`config.mk`:
```
export PLATFORM = asap7
export DESIGN_NAME = map_ram_flat
export DESIGN_NICKNAME = d
export VERILOG_FILES = /design/src/rtl/map_pkg.sv /design/src/rtl/map_ram_if.sv /design/src/rtl/map_pattern_gen.sv /design/src/rtl/map_ram.sv /design/src/flat_wrapper.sv
export SDC_FILE = /design/constraint.sdc
export NUM_CORES = 1
export LEC_CHECK = 0
export BUFFER_PORTS_ARGS = -buffer_cell BUFx2_ASAP7_75t_R
export CORE_ASPECT_RATIO = 1.25
export CORE_MARGIN = 1
export CORE_UTILIZATION = 52
export CORNER = TC
export DETAILED_ROUTE_END_ITERATION = 8
export HOLD_SLACK_MARGIN = 6.0
export PLACE_DENSITY = 0.73
export SLEW_MARGIN = 0
export SYNTH_ARGS = -nofsm -noshare
export SYNTH_HDL_FRONTEND = slang
export SYNTH_SLANG_ARGS = --single-unit
```
`constraint.sdc`:
```
# times in ps, capacitances in fF
create_clock -name clk -period 360 [get_ports clk]
set_input_delay 18 -clock clk [delete_from_list [all_inputs] [get_ports clk]]
set_output_delay 18 -clock clk [all_outputs]
set_load 1 [all_outputs]
```
`src/rtl/map_pkg.sv`:
```
// ---------------------------------------------------------------------------
// map_pkg
// Shared types and constants for the writable map RAM.
//   state_t             : fill / serve state of the map RAM
//   MAP_BOX/MAZE/ZERO   : selectable built-in layouts (INIT_MODE values)
//   ROWS/COLS           : grid size for the default 4-bit row/col addressing
// ---------------------------------------------------------------------------
package map_pkg;

    typedef enum logic {
        FILL  = 1'b0,
        READY = 1'b1
    } state_t;

    localparam int unsigned MAP_BOX  = 0;
    localparam int unsigned MAP_MAZE = 1;
    localparam int unsigned MAP_ZERO = 2;

    localparam int unsigned DEF_ROW_BITS = 4;
    localparam int unsigned DEF_COL_BITS = 4;
    localparam int unsigned DEF_BITS     = 2;

    localparam int unsigned ROWS = 2 ** DEF_ROW_BITS;
    localparam int unsigned COLS = 2 ** DEF_COL_BITS;

endpackage

```
`src/rtl/map_ram_if.sv`:
```
// ---------------------------------------------------------------------------
// map_ram_if
// Bus bundle between the map RAM and its users (ray tracer read side and
// host/SPI write side).
//   init_req                 : pulse, restart the fill sequence
//   ready                    : map valid, read/write ports live
//   rd_en/rd_row/rd_col      : read request
//   rd_val/rd_valid          : registered read data, 1-cycle latency
//   wr_en/wr_row/wr_col/wr_val : cell write request
// master = host/tracer side, slave = map_ram.
// ---------------------------------------------------------------------------
interface map_ram_if
    import map_pkg::*;
#(
    parameter int unsigned ROW_BITS = DEF_ROW_BITS,
    parameter int unsigned COL_BITS = DEF_COL_BITS,
    parameter int unsigned BITS     = DEF_BITS
);

    logic                init_req;
    logic                ready;
    logic                rd_en;
    logic [ROW_BITS-1:0] rd_row;
    logic [COL_BITS-1:0] rd_col;
    logic [BITS-1:0]     rd_val;
    logic                rd_valid;
    logic                wr_en;
    logic [ROW_BITS-1:0] wr_row;
    logic [COL_BITS-1:0] wr_col;
    logic [BITS-1:0]     wr_val;

    modport master (
        output init_req, rd_en, rd_row, rd_col, wr_en, wr_row, wr_col, wr_val,
        input  ready, rd_val, rd_valid
    );

    modport slave (
        input  init_req, rd_en, rd_row, rd_col, wr_en, wr_row, wr_col, wr_val,
        output ready, rd_val, rd_valid
    );

endinterface

```
`src/rtl/map_pattern_gen.sv`:
```
// ---------------------------------------------------------------------------
// map_pattern_gen
// Combinational built-in layout: returns the fill value of cell (row, col).
//   i_row   : row address
//   i_col   : column address
//   o_val_c : WALL_VAL for wall cells, 0 otherwise
// INIT_MODE selects outer box, box plus maze, or an empty map.
// ---------------------------------------------------------------------------
module map_pattern_gen
    import map_pkg::*;
#(
    parameter int unsigned   ROW_BITS  = DEF_ROW_BITS,
    parameter int unsigned   COL_BITS  = DEF_COL_BITS,
    parameter int unsigned   BITS      = DEF_BITS,
    parameter int unsigned   INIT_MODE = MAP_MAZE,
    parameter logic [BITS-1:0] WALL_VAL = '1
) (
    input  logic [ROW_BITS-1:0] i_row,
    input  logic [COL_BITS-1:0] i_col,
    output logic [BITS-1:0]     o_val_c
);

    localparam logic [ROW_BITS-1:0] ROW_LAST = '1;
    localparam logic [COL_BITS-1:0] COL_LAST = '1;

    logic w_box;
    logic w_maze;

    // Outer boundary of the grid
    assign w_box = (i_row == '0) || (i_row == ROW_LAST) ||
                   (i_col == '0) || (i_col == COL_LAST);

    generate
        if (INIT_MODE > MAP_ZERO) begin : g_bad_mode
            $error("map_pattern_gen: INIT_MODE must be 0, 1 or 2");
        end

        if (INIT_MODE == MAP_MAZE) begin : g_maze
            if ((ROW_BITS < 4) || (COL_BITS < 4)) begin : g_too_small
                $error("map_pattern_gen: maze layout needs ROW_BITS>=4 and COL_BITS>=4");
                assign w_maze = 1'b0;
            end else begin : g_terms
                logic w_diag;
                logic w_mix;

                // Anti-diagonal inside the top-left 8x8 quadrant
                assign w_diag = (~i_row[2:0] == i_col[2:0]) && !i_row[3] && !i_col[3];

                // Scattered wall segments, masked to alternating 4-wide bands
                assign w_mix = ((((i_row[1] ^ i_col[2]) ^ (i_row[0] & i_col[1]))
                                 & i_row[2] & i_col[1])
                                | (~i_row[0] & ~i_col[0]))
                               & (i_row[2] ^ ~i_col[2]);

                assign w_maze = w_diag | w_mix;
            end
        end else begin : g_no_maze
            assign w_maze = 1'b0;
        end
    endgenerate

    // Empty map ignores both terms
    always_comb begin
        o_val_c = '0;
        if ((INIT_MODE != MAP_ZERO) && (w_box || w_maze)) begin
            o_val_c = WALL_VAL;
        end
    end

endmodule

```
`src/rtl/map_ram.sv`:
```
// ---------------------------------------------------------------------------
// map_ram
// Writable ROWS x COLS map of BITS-wide cells held in registers.
// After reset or init_req it walks every cell once, loading the built-in
// layout, then raises ready and serves reads/writes.
//   clk    : system clock
//   reset  : synchronous, active-high reset
//   bus    : map_ram_if.slave (init_req, ready, read port, write port)
// Read data is registered (1-cycle latency); a same-cycle write to the
// read cell is seen by the following read only.
// ---------------------------------------------------------------------------
module map_ram
    import map_pkg::*;
#(
    parameter int unsigned     ROW_BITS  = DEF_ROW_BITS,
    parameter int unsigned     COL_BITS  = DEF_COL_BITS,
    parameter int unsigned     BITS      = DEF_BITS,
    parameter int unsigned     INIT_MODE = MAP_MAZE,
    parameter logic [BITS-1:0] WALL_VAL  = '1
) (
    input  logic      clk,
    input  logic      reset,
    map_ram_if.slave  bus
);

    localparam int unsigned ADDR_BITS = ROW_BITS + COL_BITS;
    localparam int unsigned CELLS     = 2 ** ADDR_BITS;

    typedef logic [ADDR_BITS-1:0] addr_t;

    localparam addr_t ADDR_LAST = '1;

    state_t          r_state;
    state_t          w_state_nxt;
    addr_t           r_cnt;
    addr_t           w_cnt_nxt;
    logic            r_ready;
    logic            r_rd_valid;
    logic [BITS-1:0] r_rd_val;
    logic [BITS-1:0] r_mem [CELLS];

    logic            w_fill_we;
    logic            w_host_we;
    logic            w_rd_fire;
    logic [BITS-1:0] w_pat_val;
    addr_t           w_rd_addr;
    addr_t           w_wr_addr;

    assign w_rd_addr = {bus.rd_row, bus.rd_col};
    assign w_wr_addr = {bus.wr_row, bus.wr_col};

    // Layout value for the cell currently addressed by the fill counter
    map_pattern_gen #(
        .ROW_BITS  (ROW_BITS),
        .COL_BITS  (COL_BITS),
        .BITS      (BITS),
        .INIT_MODE (INIT_MODE),
        .WALL_VAL  (WALL_VAL)
    ) u_pattern (
        .i_row   (r_cnt[ADDR_BITS-1:COL_BITS]),
        .i_col   (r_cnt[COL_BITS-1:0]),
        .o_val_c (w_pat_val)
    );

    // Next-state, fill counter and port enables
    always_comb begin
        w_state_nxt = r_state;
        w_cnt_nxt   = r_cnt;
        w_fill_we   = 1'b0;
        w_host_we   = 1'b0;
        w_rd_fire   = r_ready & bus.rd_en;

        case (r_state)
            FILL: begin
                w_fill_we = 1'b1;
                if (bus.init_req) begin
                    w_cnt_nxt = '0;
                end else begin
                    w_cnt_nxt = addr_t'(r_cnt + 1'b1);
                    if (r_cnt == ADDR_LAST) begin
                        w_state_nxt = READY;
                    end
                end
            end
            READY: begin
                // init_req wins over a same-cycle host write
                if (bus.init_req) begin
                    w_state_nxt = FILL;
                    w_cnt_nxt   = '0;
                end else begin
                    w_host_we = bus.wr_en;
                end
            end
            default: begin
                w_state_nxt = FILL;
                w_cnt_nxt   = '0;
            end
        endcase
    end

    // State, counter and registered outputs
    always_ff @(posedge clk) begin
        if (reset) begin
            r_state    <= FILL;
            r_cnt      <= '0;
            r_ready    <= 1'b0;
            r_rd_valid <= 1'b0;
            r_rd_val   <= '0;
        end else begin
            r_state    <= w_state_nxt;
            r_cnt      <= w_cnt_nxt;
            r_ready    <= (w_state_nxt == READY);
            r_rd_valid <= w_rd_fire;
            if (w_rd_fire) begin
                r_rd_val <= r_mem[w_rd_addr];
            end
        end
    end

    // Cell storage; contents are only meaningful once a fill has completed
    always_ff @(posedge clk) begin
        if (!reset) begin
            if (w_fill_we) begin
                r_mem[r_cnt] <= w_pat_val;
            end else if (w_host_we) begin
                r_mem[w_wr_addr] <= bus.wr_val;
            end
        end
    end

    assign bus.ready    = r_ready;
    assign bus.rd_val   = r_rd_val;
    assign bus.rd_valid = r_rd_valid;

endmodule
```
`src/flat_wrapper.sv`:
```
// flat-port wrapper written by rule: the top's interface ports become plain ports
module map_ram_flat import map_pkg::*;
#(
    parameter int unsigned     ROW_BITS  = DEF_ROW_BITS,
    parameter int unsigned     COL_BITS  = DEF_COL_BITS,
    parameter int unsigned     BITS      = DEF_BITS,
    parameter int unsigned     INIT_MODE = MAP_MAZE,
    parameter logic [BITS-1:0] WALL_VAL  = '1
)
  (clk, reset, bus_init_req, bus_rd_en, bus_rd_row, bus_rd_col, bus_wr_en, bus_wr_row, bus_wr_col, bus_wr_val, bus_ready, bus_rd_val, bus_rd_valid);
  map_ram_if #(.ROW_BITS(ROW_BITS), .COL_BITS(COL_BITS), .BITS(BITS)) bus_i ();
  input  logic clk;
  input  logic reset;
  input wire logic [$bits(bus_i.init_req)-1:0] bus_init_req;
  input wire logic [$bits(bus_i.rd_en)-1:0] bus_rd_en;
  input wire logic [$bits(bus_i.rd_row)-1:0] bus_rd_row;
  input wire logic [$bits(bus_i.rd_col)-1:0] bus_rd_col;
  input wire logic [$bits(bus_i.wr_en)-1:0] bus_wr_en;
  input wire logic [$bits(bus_i.wr_row)-1:0] bus_wr_row;
  input wire logic [$bits(bus_i.wr_col)-1:0] bus_wr_col;
  input wire logic [$bits(bus_i.wr_val)-1:0] bus_wr_val;
  output wire logic [$bits(bus_i.ready)-1:0] bus_ready;
  output wire logic [$bits(bus_i.rd_val)-1:0] bus_rd_val;
  output wire logic [$bits(bus_i.rd_valid)-1:0] bus_rd_valid;
  assign bus_i.init_req = bus_init_req;
  assign bus_i.rd_en = bus_rd_en;
  assign bus_i.rd_row = bus_rd_row;
  assign bus_i.rd_col = bus_rd_col;
  assign bus_i.wr_en = bus_wr_en;
  assign bus_i.wr_row = bus_wr_row;
  assign bus_i.wr_col = bus_wr_col;
  assign bus_i.wr_val = bus_wr_val;
  assign bus_ready = bus_i.ready;
  assign bus_rd_val = bus_i.rd_val;
  assign bus_rd_valid = bus_i.rd_valid;
  map_ram #(.ROW_BITS(ROW_BITS), .COL_BITS(COL_BITS), .BITS(BITS), .INIT_MODE(INIT_MODE), .WALL_VAL(WALL_VAL)) u_core (.clk(clk), .reset(reset), .bus(bus_i));
endmodule
```
Word level (Yosys, flattened, before mapping)
Memories as Yosys holds them, arrays and structs flattened. A register that Yosys moved wholly into a read port is not among the register bits.
Cells that the tools add are included.

operators by class
  $add $sub $neg = 1
  multiply operators = 0
  divide/modulo/power cells = 0
  magnitude comparators = 0
  equality and inequality tests = 5
  shifts and indexed selects = 0
  multiplexer cells = 20
  bitwise logic cells = 16
  reduce and logical (&&, ||, !) cells = 11

operator list
  cell                   number
  $mux W8                3
  $pmux W8 S2            1
  $mux W1                13
  $add A8 B1 Y8 const B  1
  $eq A4 B4 Y1 const B   2
  $eq A8 B8 Y1 const B   1
  $logic_not A4 Y1       2
  $and A1 B1 Y1          6
  $logic_or A1 B1 Y1     4
  $mux W2                2
  $not A1 Y1             4
  $eq A3 B3 Y1           1
  $not A3 Y3             1
  $xor A1 B1 Y1          3
  $logic_and A1 B1 Y1    2
  $logic_not A1 Y1       2
  $ne A2 B2 Y1 const B   1
  $or A1 B1 Y1           2
  $pmux W1 S2            1
  $reduce_or A2 Y1       1

word-level totals
  register bits after elaboration = 10
  bits in latches = 0
  RAM bits = 512
  ROM bits = 0
  input bits = 23
  output and inout bits = 4
  word-level logic and storage cells = 57
  memories kept = 1

memory list
  name          depth  width  rd ports  clocked after memory_dff  write ports  line           RTL
  u_core.r_mem  256    2      1         1                         1            map_ram.sv:40  logic [BITS-1:0] r_mem [CELLS];

Longest topological paths before layout
Gate-level depths: netlist of the first run.

  depth in word-level cells = 10
  depth in mapped cells = 12
  gate-level depth less buffers = 8

Hierarchy
Synthesis of the first run repeated with hierarchy kept, for this count alone.

second synthesis, totals
  cell total of the unflattened synthesis = 3114
  area, all modules = 399.448 um2

by module, submodules not included
  module           times used  cells an instance  area each (um2)  seq. area each (um2)
  map_ram          1           3096               397.553          152.798
  map_pattern_gen  1           18                 1.895            0.000

Worst setup path after synthesis of the first run
No wires, ideal clock.

  path kind = reg2reg
  from = reg u_core.r_cnt[5]
  to = mem u_core.r_mem[195][0] (netlist name)
  setup time = 18.4 ps
  arrival time = 332.5 ps
  required time = 341.6 ps
  setup slack = 9.1 ps
  cell stages (with the launch flop) = 12
  path buffers = 4
  period minus slack after synthesis = 350.9 ps
  cell sequence = DFFHQNx1 BUFx3 XNOR2x2 OR4x1 OAI21x1 AO21x1 AO21x2 OA21x2 BUFx3 BUFx3 BUFx2 OA21x2

between the ends
  longest elaborated chain between the ends = 10
  elaborated cells between the ends (all ways) = 20
  classes of those cells = eq/ne (2); mux (3); bitwise (8); reduce/logical (7)

ends and longest elaborated chain
  item                        line                   RTL
  from (decl)                 map_ram.sv:35          addr_t r_cnt;
  from (signal assigned)      map_ram.sv:111         r_cnt <= w_cnt_nxt;
  $xor A1 B1 Y1 (2 in a row)  map_pattern_gen.sv:50  assign w_mix = ((((i_row[1] ^ i_col[2]) ^ (i_row[0] & i_col[1]))
  $and A1 B1 Y1 (2 in a row)  map_pattern_gen.sv:51  & i_row[2] & i_col[1])
  $or A1 B1 Y1                map_pattern_gen.sv:52  | (~i_row[0] & ~i_col[0]))
  $and A1 B1 Y1               map_pattern_gen.sv:53  & (i_row[2] ^ ~i_col[2]);
  $or A1 B1 Y1                map_pattern_gen.sv:55  assign w_maze = w_diag | w_mix;
  $logic_or A1 B1 Y1          map_pattern_gen.sv:65  if ((INIT_MODE != MAP_ZERO) && (w_box || w_maze)) begin
  $mux W2                     map_pattern_gen.sv:65
  $mux W2 (no source line)    --
  to (decl)                   map_ram.sv:40

Parallel ways exist; a longest one is shown, timed or not.

Worst setup path after layout of the first run
  from = reg u_core.r_cnt[6]
  to = mem u_core.r_mem[87][0] (netlist name)

between the ends
  longest elaborated chain between the ends = 8
  elaborated cells between the ends (all ways) = 19
  classes of those cells = eq/ne (2); mux (3); bitwise (7); reduce/logical (7)

ends and longest elaborated chain
  item                                                         line
  $and A1 B1 Y1 / $not A3 Y3 (equally long branches)           map_pattern_gen.sv:51, map_pattern_gen.sv:47
  $and A1 B1 Y1 / $eq A3 B3 Y1 (equally long branches)         map_pattern_gen.sv:51, map_pattern_gen.sv:47
  $or A1 B1 Y1 / $logic_and A1 B1 Y1 (equally long branches)   map_pattern_gen.sv:52, map_pattern_gen.sv:47
  $and A1 B1 Y1 / $logic_and A1 B1 Y1 (equally long branches)  map_pattern_gen.sv:53, map_pattern_gen.sv:47
  $or A1 B1 Y1                                                 map_pattern_gen.sv:55
  $logic_or A1 B1 Y1                                           map_pattern_gen.sv:65
  $mux W2                                                      map_pattern_gen.sv:65
  $mux W2 (no source line)                                     --

Parallel ways exist; a longest one is shown, timed or not.

==> results of run 1 <==
## cell families after synthesis
kind of cell | Yosys count | share of synthesized area
simple gates | 1214 | 0.282
compound gates | 923 | 0.256
flops | 524 | 0.402
buf+inv | 317 | 0.0577
xor+xnor | 4 | 0.00169
## layout by cell type, fill, tap and decap left out, types with 24 or more instances in the layout
master / netlist / final
NAND2x1: 276 / 273
OAI21x1: 89 / 89
OA211x2: 125 / 125
BUFx3: 77 / 79
DFFHQNx1: 524 / 524
NOR2x1: 602 / 592
AO21x1: 506 / 506
AND2x2: 120 / 120
OR2x2: 134 / 130
BUFx2: 113 / 50
BUFx6f: 7 / 81
OA21x2: 73 / 73
INVx1: 109 / 108
AOI211x1: 49 / 49
BUFx16f: 0 / 24
## repair_timing
item,in CTS,in global routing
hold buffers,19,0
resized for setup,0,29
setup endpoints to repair,0,224
endpoints found under the hold margin,34,0
setup buffers,0,5
## per-stage QoR
step | utilization | setup TNS (ps) | setup slack [ps] | instance area, um^2 | cells
6_report | 0.561 | -1738 | -48.7 | 406 | 3259
5_1_grt | 0.561 | -1678 | -45.1 | 406 | 3259
4_1_cts | 0.559 | 0 | 2.45 | 404 | 3255
3_5_place_dp | 0.542 | 0 | 4.27 | 392 | 3190
3_3_place_gp | 0.542 | 0 | 7.44 | 392 | 3190
2_1_floorplan | - | 0 | 9.11 | 380 | 2982
## layer usage
layer,part of all wire,GRT usage
M2,0.34,0.289
M3,0.53,0.281
M4,0.11,0.0182
M5,0.022,0.0199
M6,0,0
M7,0,0
## path summary, 6_finish.rpt
path,from,end,slack (ps),cells past startpoint
max,u_core.r_cnt[6],u_core.r_mem[87][0],-49,8
min,bus_wr_col[2],u_core.r_mem[8][0],14,6
max reg2reg,u_core.r_cnt[6],u_core.r_mem[87][0],-49,8
min reg2reg,u_core.r_mem[254][1],u_core.r_mem[254][1],51,1
## state kept, by name, indices dropped and copies added, names as in the netlist
name / count
u_core.r_mem: 512
u_core.r_cnt: 8
u_core.bus.rd_val: 2
u_core.bus.rd_valid: 1
u_core.bus.ready: 1
## layout make-up
class | instances | area [um^2]
clock buffers | 41 | 10.4
clock inverters | 5 | 0.394
fillers | 3492 | 317
inverters | 111 | 4.99
multi-input cells | 2141 | 207
flip-flops and latches | 524 | 153
well taps | 222 | 6.47
repair buffers | 215 | 24.2
## power by group
group / internal [mW] / switching [mW]
logic: 0.106 / 0.130
clock network: 0.607 / 0.589
registers: 1.73 / 0.00453
## critical path: cells and delay by family (launching register included)
family                    cells  cell delay, ps
AOI/OAI and AO/OA             5             139
and+or+nand+nor               1              40
DFF                           1              70
buffers and inverters         1              35
xor gates and xnor gates      1              44
==> Flow_metrics.wiki, run 1 <==
{| class="wikitable"
! Metric !! Value
|-
| Share of synthesized area occupied by flip-flops and latches || 0.402
|-
| Static Leak || 397 nW
|-
| Setup repair after global routing missed its margin || yes
|-
| Power density normalized to cell area || around 7800 nW/um^2
|-
| IO Port Bufs || 26
|-
| Max-cap check violation count || 0
|-
| Tot GR Track Use || 0.126
|-
| Worst VDD drop || 4240 uV
|-
| Most Frequent Cell on Critical Path || OA21x2
|-
| Overall via count from detail_route || approximately 27,000
|-
| Remaining DRCs || 0
|-
| Overflow left after global routing || 0
|-
| Number of nets still failing antenna checks after routing || 0
|-
| CTS tree || done
|-
| Flip-flop and latch count after synthesis || around 520
|-
| Total count of hold-check failures in the final report || 0
|-
| Nets@finish || 3,043
|-
| Critical Path Max Stage Delay || 70 ps
|-
| Startpoint-to-endpoint class of the critical path || flop to flop
|-
| Async set-reset flop share out of synthesis || 0
|-
| Wire length on M4 || between 900 and 1000 um
|-
| Clock-pin slew reported for the worst setup and hold paths after clock tree synthesis || 19 ps
|-
| Commonest cells in the synthesized netlist || NOR2x1, DFFHQNx1, AO21x1
|-
| Cells after synthesis || 2,982
|-
| Drt total wl || between 9000 and 10,000 um
|-
| Die W || approximately 26 um
|-
| Synth Warn # || 1
|-
| Fraction of post-synthesis cell area in the top cell type by area || 0.402
|-
| Vias in the first global route || 24,000
|-
| Number of buffers created by CTS || 27
|-
| Global-route wire length before repair || 13,500 um
|-
| Outcome || complete, but fails checks
|-
| Number of placed I/O pins || 27
|-
| First-iteration detailed-routing DRC count || between 600 and 700
|-
| Endpoints failing setup || 57
|-
| Maximum level of the CTS H-tree || 1
|-
| Yosys cell types || 37
|-
| Area leader, netlist || DFFHQNx1
|-
| Clock tree root buffer cell || BUFx8
|-
| Most frequent cell after synthesis || NOR2x1
|-
| Tmin final || 409 ps
|-
| Number of detailed-route iterations in the first pass || 6
|-
| Kind of path behind the tightest hold check || input port to flop
|-
| List of cells traversed by the critical path || XNOR2x2, OR4x1, OAI21x1, AO21x1, AO21x2, OA21x2, BUFx24, OA21x2
|-
| Ratio of cells with drive above 1 in the final layout || 0.261
|-
| Die Span Y || 32.2 um
|-
| Startpoint types || flop
|-
| Post-synthesis to final-layout area growth || 6.74%
|-
| Placement Rows || 111
|-
| Most frequently used flop master after synthesis || DFFHQNx1
|-
| Required time of the critical path || 445 ps
|-
| Highest net fanout along the worst path || 75
|-
| Ratio of routed vias to standard cells || 8.20
|-
| Detailed Place HPWL || 6150 um
|-
| Slew Limit Headroom || 0.353
|-
| Floorplan core area || 723 um^2
|-
| Maximum clock frequency || 2450 MHz
|-
| Largest net degree at the start of global routing || 76
|-
| Die footprint || 844 um^2
|-
| Final clock skew || between 10 and 15 ps
|-
| Final critical-path share of the clock period || 1.14
|-
| Final number of max-transition violations || 0
|-
| Violations in the final reports || negative setup slack
|-
| Worst-case setup margin in the final layout || -48.7 ps
|-
| Amount of wire on M3 after detailed routing || 4730 um
|-
| Slew at the pin closest to its max-slew limit || a little over 200 ps
|-
| Worst-Skew Late Latency || 100 ps
|-
| Mean Syn Cell Area || 0.128 um^2
|-
| Cell types with the largest area share after synthesis || DFFHQNx1, NOR2x1, AO21x1, NAND2x1, OA211x2
|-
| Sum of routed wire segments on M2 || between 3000 and 4000 um
|-
| Number of nets produced by synthesis || 3,005
|-
| Number of buffers on the longest clock path || 3
|-
| Cell with the biggest individual delay on the critical path || DFFHQNx1
|-
| Design Power || about 3.2 mW
|-
| Post-detailed-route wirelength per cell || 2.76 um
|-
| Placer's final routability congestion estimate || about 0.6
|-
| Data arrival time of the critical path || 493 ps
|-
| Number of antenna cells inserted || 0
|-
| Syn Std Cell Area || around 380 um^2
|-
| Count of clock tree sinks || around 520
|-
| Post-Route Hold Slack || between 10 and 15 ps
|-
| Endpoint class of the critical path || flop
|-
| Effective utilization at floorplan || 0.526
|}
No activity file was read; power rests on OpenSTA's default activity.
==> inputs of run 2 (changes only) <==
--- a/config.mk
+++ b/config.mk
@@ -16,4 +16,6 @@
 export SLEW_MARGIN = 0
 export SYNTH_ARGS = -nofsm -noshare
 export SYNTH_HDL_FRONTEND = slang
+export SYNTH_HIERARCHICAL = 1
+export SYNTH_MINIMUM_KEEP_SIZE = 0
 export SYNTH_SLANG_ARGS = --single-unit
==> Flow_metrics.wiki, run 2 <==
{| class="wikitable"
! Metric !! Value
|-
| Outcome || complete, but fails checks
|-
| Violations in the final reports || negative setup slack
|-
| Effective utilization at floorplan || 0.525 (-0.00118)
|-
| Placement Rows || 114 (+2.7%)
|-
| Most Frequent Cell on Critical Path || AOI21x1
|-
| Static Leak || 424 nW (+6.9%)
|-
| Number of cells traversed by the worst hold path || 8 (+2)
|-
| Data arrival time of the critical path || 451 ps (-42 ps)
|-
| CTS tree || done
|-
| Mean Syn Cell Area || 0.128 um^2 (+0.54%)
|-
| Kind of path behind the tightest hold check || input port to flop
|-
| Design Power || 3.21 mW (+1.3%)
|-
| Placer's final routability congestion estimate || 0.580 (-2.1%)
|-
| Remaining DRCs || 0 (unchanged)
|-
| Post-detailed-route wirelength per cell || 2.90 um (+5.0%)
|-
| Slew at the pin closest to its max-slew limit || 137 ps (-69.8 ps)
|-
| Yosys cell types || 38 (+2.7%)
|-
| Ratio of cells with drive above 1 in the final layout || 0.234 (-0.0272)
|-
| Overall via count from detail_route || 28,500 (+6.7%)
|-
| Most frequent cell after synthesis || DFFHQNx1
|-
| Largest Register || u_core/r_mem
|-
| Critical path endpoint || u_core/r_mem[185][1]
|-
| Worst VDD drop || 4740 uV (+12%)
|-
| Final clock skew || 13.3 ps (+3.02 ps)
|-
| Share of synthesized area occupied by flip-flops and latches || 0.383 (-0.0191)
|-
| Synth Warn # || 34 (+33)
|-
| Number of antenna cells inserted || 0 (unchanged)
|-
| Number of buffers on the longest clock path || 3 (unchanged)
|-
| Top library cells by usage in the layout, fill and taps aside || DFFHQNx1, AND3x1, AOI21x1
|-
| Flip-flop and latch count after synthesis || 524 (unchanged)
|-
| Fill cell instance count of the final layout || 3,717 (+6.4%)
|-
| Fraction of post-synthesis cell area in the top cell type by area || 0.383 (-0.0191)
|-
| Endpoints failing setup || 113 (+98%)
|-
| Final critical-path share of the clock period || 1.03 (-0.107)
|-
| Number of cells on the worst reg-to-reg path || 10 (+2)
|-
| Setup repair after global routing missed its margin || yes
|-
| Worst-case setup margin in the final layout || -10.3 ps (+38.4 ps)
|-
| Die Span Y || 33.0 um (+2.3%)
|-
| Largest net degree at the start of global routing || 51 (-33%)
|-
| Number of nets produced by synthesis || 3,137 (+4.4%)
|-
| Syn Std Cell Area || 399 um^2 (+5.0%)
|-
| Vias in the first global route || 25,900 (+7.6%)
|-
| Maximum level of the CTS H-tree || 1 (unchanged)
|-
| Die footprint || 884 um^2 (+4.6%)
|-
| Post-synthesis to final-layout area growth || 5.19%
|-
| Cells after synthesis || 3,114 (+4.4%)
|-
| Number of buffers created by CTS || 27 (unchanged)
|-
| Number of buffers and inverters on the critical path || 4 (+3)
|-
| Clock-pin slew reported for the worst setup and hold paths after clock tree synthesis || 19 ps (about the same)
|-
| Number of standard cells in the final layout excluding fillers || 3,306 (+1.4%)
|-
| Drt total wl || 9590 um (+6.6%)
|-
| Path length in cells of the critical path || 10 (+2)
|-
| Worst setup startpoint || u_core/r_cnt[2]
|-
| Slew Limit Headroom || 0.571 (+0.218)
|-
| First-iteration detailed-routing DRC count || 763 (+20%)
|-
| Final std cell area, no fill || 420 um^2 (+3.5%)
|-
| Number of detailed-route iterations in the first pass || 4 (-2)
|-
| IO Port Bufs || 26 (unchanged)
|-
| Commonest cells in the synthesized netlist || DFFHQNx1, AND3x1, AOI21x1
|-
| Tot GR Track Use || 0.126 (about the same)
|-
| Nets@finish || 3,081 (+1.2%)
|-
| Detailed Place HPWL || 6520 um (+6.0%)
|-
| Number of nets still failing antenna checks after routing || 0 (unchanged)
|-
| Family of cells with the greatest summed delay on the critical path || simple AND/OR/NAND/NOR gates
|-
| Ratio of routed vias to standard cells || 8.62 (+5.2%)
|-
| Required time of the critical path || 441 ps (-4 ps)
|-
| Number of placed I/O pins || 27 (unchanged)
|-
| Cell types with the largest area share after synthesis || DFFHQNx1, AOI21x1, AND3x1, NAND2x1, OA211x2
|-
| Hold path startpoint || bus_init_req
|-
| Launch point of the worst reg-to-reg path || u_core/r_cnt[2]
|-
| Cell with the biggest individual delay on the critical path || DFFHQNx2
|-
| Most common library cell in the layout ignoring fill and taps || DFFHQNx1
|-
| Floorplan core area || 761 um^2 (+5.2%)
|-
| Number of placed cells counting well taps || 3,223 (+1.0%)
|-
| Maximum clock frequency || 2700 MHz (+10%)
|-
| Reg2Reg Setup Slack || -10 ps (+38 ps)
|-
| Critical Path Max Stage Delay || 66 ps (-4 ps)
|-
| Startpoint types || flop
|-
| Total count of hold-check failures in the final report || 0 (unchanged)
|-
| Highest net fanout along the worst path || 43 (-43%)
|-
| Cell area reported after detailed placement || 403 um^2 (+2.8%)
|-
| Overflow left after global routing || 0 (unchanged)
|-
| Clock tree root buffer cell || BUFx8
|-
| Global-route wire length before repair || 14,200 um (+5.5%)
|-
| Combined area of the multi-input logic cells || 214 um^2 (+3.5%)
|-
| Max-cap check violation count || 0 (unchanged)
|-
| Setup TNS || -314 ps (+1424 ps)
|-
| Endpoint class of the critical path || flop
|-
| Area leader, netlist || DFFHQNx1
|-
| Power density normalized to cell area || 7630 nW/um^2 (-2.1%)
|-
| Worst-Skew Late Latency || 102 ps (+3 ps)
|-
| Worst r2r dst || u_core/r_mem[185][1]
|-
| List of cells traversed by the critical path || INVx3, BUFx3, AND5x1, OR3x1, OR4x1, AOI21x1, BUFx6f, BUFx16f, AND3x4, AOI21x1
|-
| Die W || 26.8 um (+2.3%)
|-
| Startpoint-to-endpoint class of the critical path || flop to flop
|-
| Final number of max-transition violations || 0 (unchanged)
|-
| Post-Route Hold Slack || 14.2 ps (+0.120 ps)
|-
| Count of clock tree sinks || 524 (unchanged)
|-
| Tmin final || 370 ps (-38.4 ps)
|-
| Most frequently used flop master after synthesis || DFFHQNx1
|-
| Storage element area || 153 um^2 (about the same)
|-
| Flip-flop count of the largest register after layout || 512 (unchanged)
|-
| Async set-reset flop share out of synthesis || 0 (unchanged)
|}
[run 2: cell types whose count changed in the layout (fill, tap and decap cells not counted), moves of 28 or more]
cell,before,now
INVx1,108,136
NOR2x1,592,14
OAI21x1,89,42
AND3x1,23,483
AOI21x1,5,450
AO21x1,506,141
NAND2x1,273,441
OA211x2,125,159
OR2x2,130,80
AND2x2,120,70
[run 2: through the flow]
step,util,worst slack (ps)
after global routing,0.552,-18.8
after floorplan,-,1.54
after CTS,0.547,0.0917
final,0.552,-10.3
after global placement,0.530,3.03
after detailed placement,0.530,-0.380
[run 2: kinds of logic (layout without fill, tap and decap cells)]
kind of cell,Yosys count,in the layout,share of synthesized area
simple gates,1156,1156,0.255
buf+inv,467,431,0.0824
flops,524,524,0.383
compound gates,962,962,0.278
xor+xnor,5,5,0.00204
[run 2: layout make-up]
cell class                      count  area share
Clock inverter                      7     0.00153
Multi-Input combinational cell   2123       0.509
Sequential cell                   524       0.364
Timing Repair Buffer              236      0.0675
Clock buffer                       42      0.0263
Tap cell                          228      0.0158
Inverter                          146      0.0157
[run 2: worst min path at each step]
stage	endpoint	slack [ps]
floorplan	u_core/bus.rd_valid	21
global placement	u_core/r_mem[47][0]	52
detailed placement	u_core/r_mem[207][1]	52
CTS	u_core/bus.rd_valid	11
global route	u_core/bus.rd_valid	13
finish	u_core/bus.ready	14
[run 2: power breakdown]
part / internal [mW] / switching [mW]
Sequential: 1.72 / 0.000446
Clock: 0.653 / 0.613
Combinational: 0.0978 / 0.126
[run 2: what timing repair did]
item / CTS / global route
setup endpoints to repair: 30 / 343
pin swaps: 0 / 18
resized for setup: 3 / 38
hold endpoints to repair: 13 / 0
hold buffers: 19 / 0
cloned: 0 / 9
setup buffers: 0 / 6
[run 2: worst min-delay path, delay by kind of cell]
family | cells | cell delay (ps)
buffers and inverters | 6 | 93
AND/OR/NAND/NOR | 1 | 10
AO/OA/AOI/OAI | 1 | 8
[run 2: metal layers]
| layer | track usage | wire length, um | up-vias |
|---|---|---|---|
| M1 | - | - | 10700 |
| M7 | 0 | 0 | - |
| M5 | 0.0163 | 166 | 0 |
| M6 | 0 | 0 | 0 |
| M3 | 0.295 | 5300 | 1680 |
| M4 | 0.0121 | 960 | 106 |
| M2 | 0.282 | 3160 | 16100 |
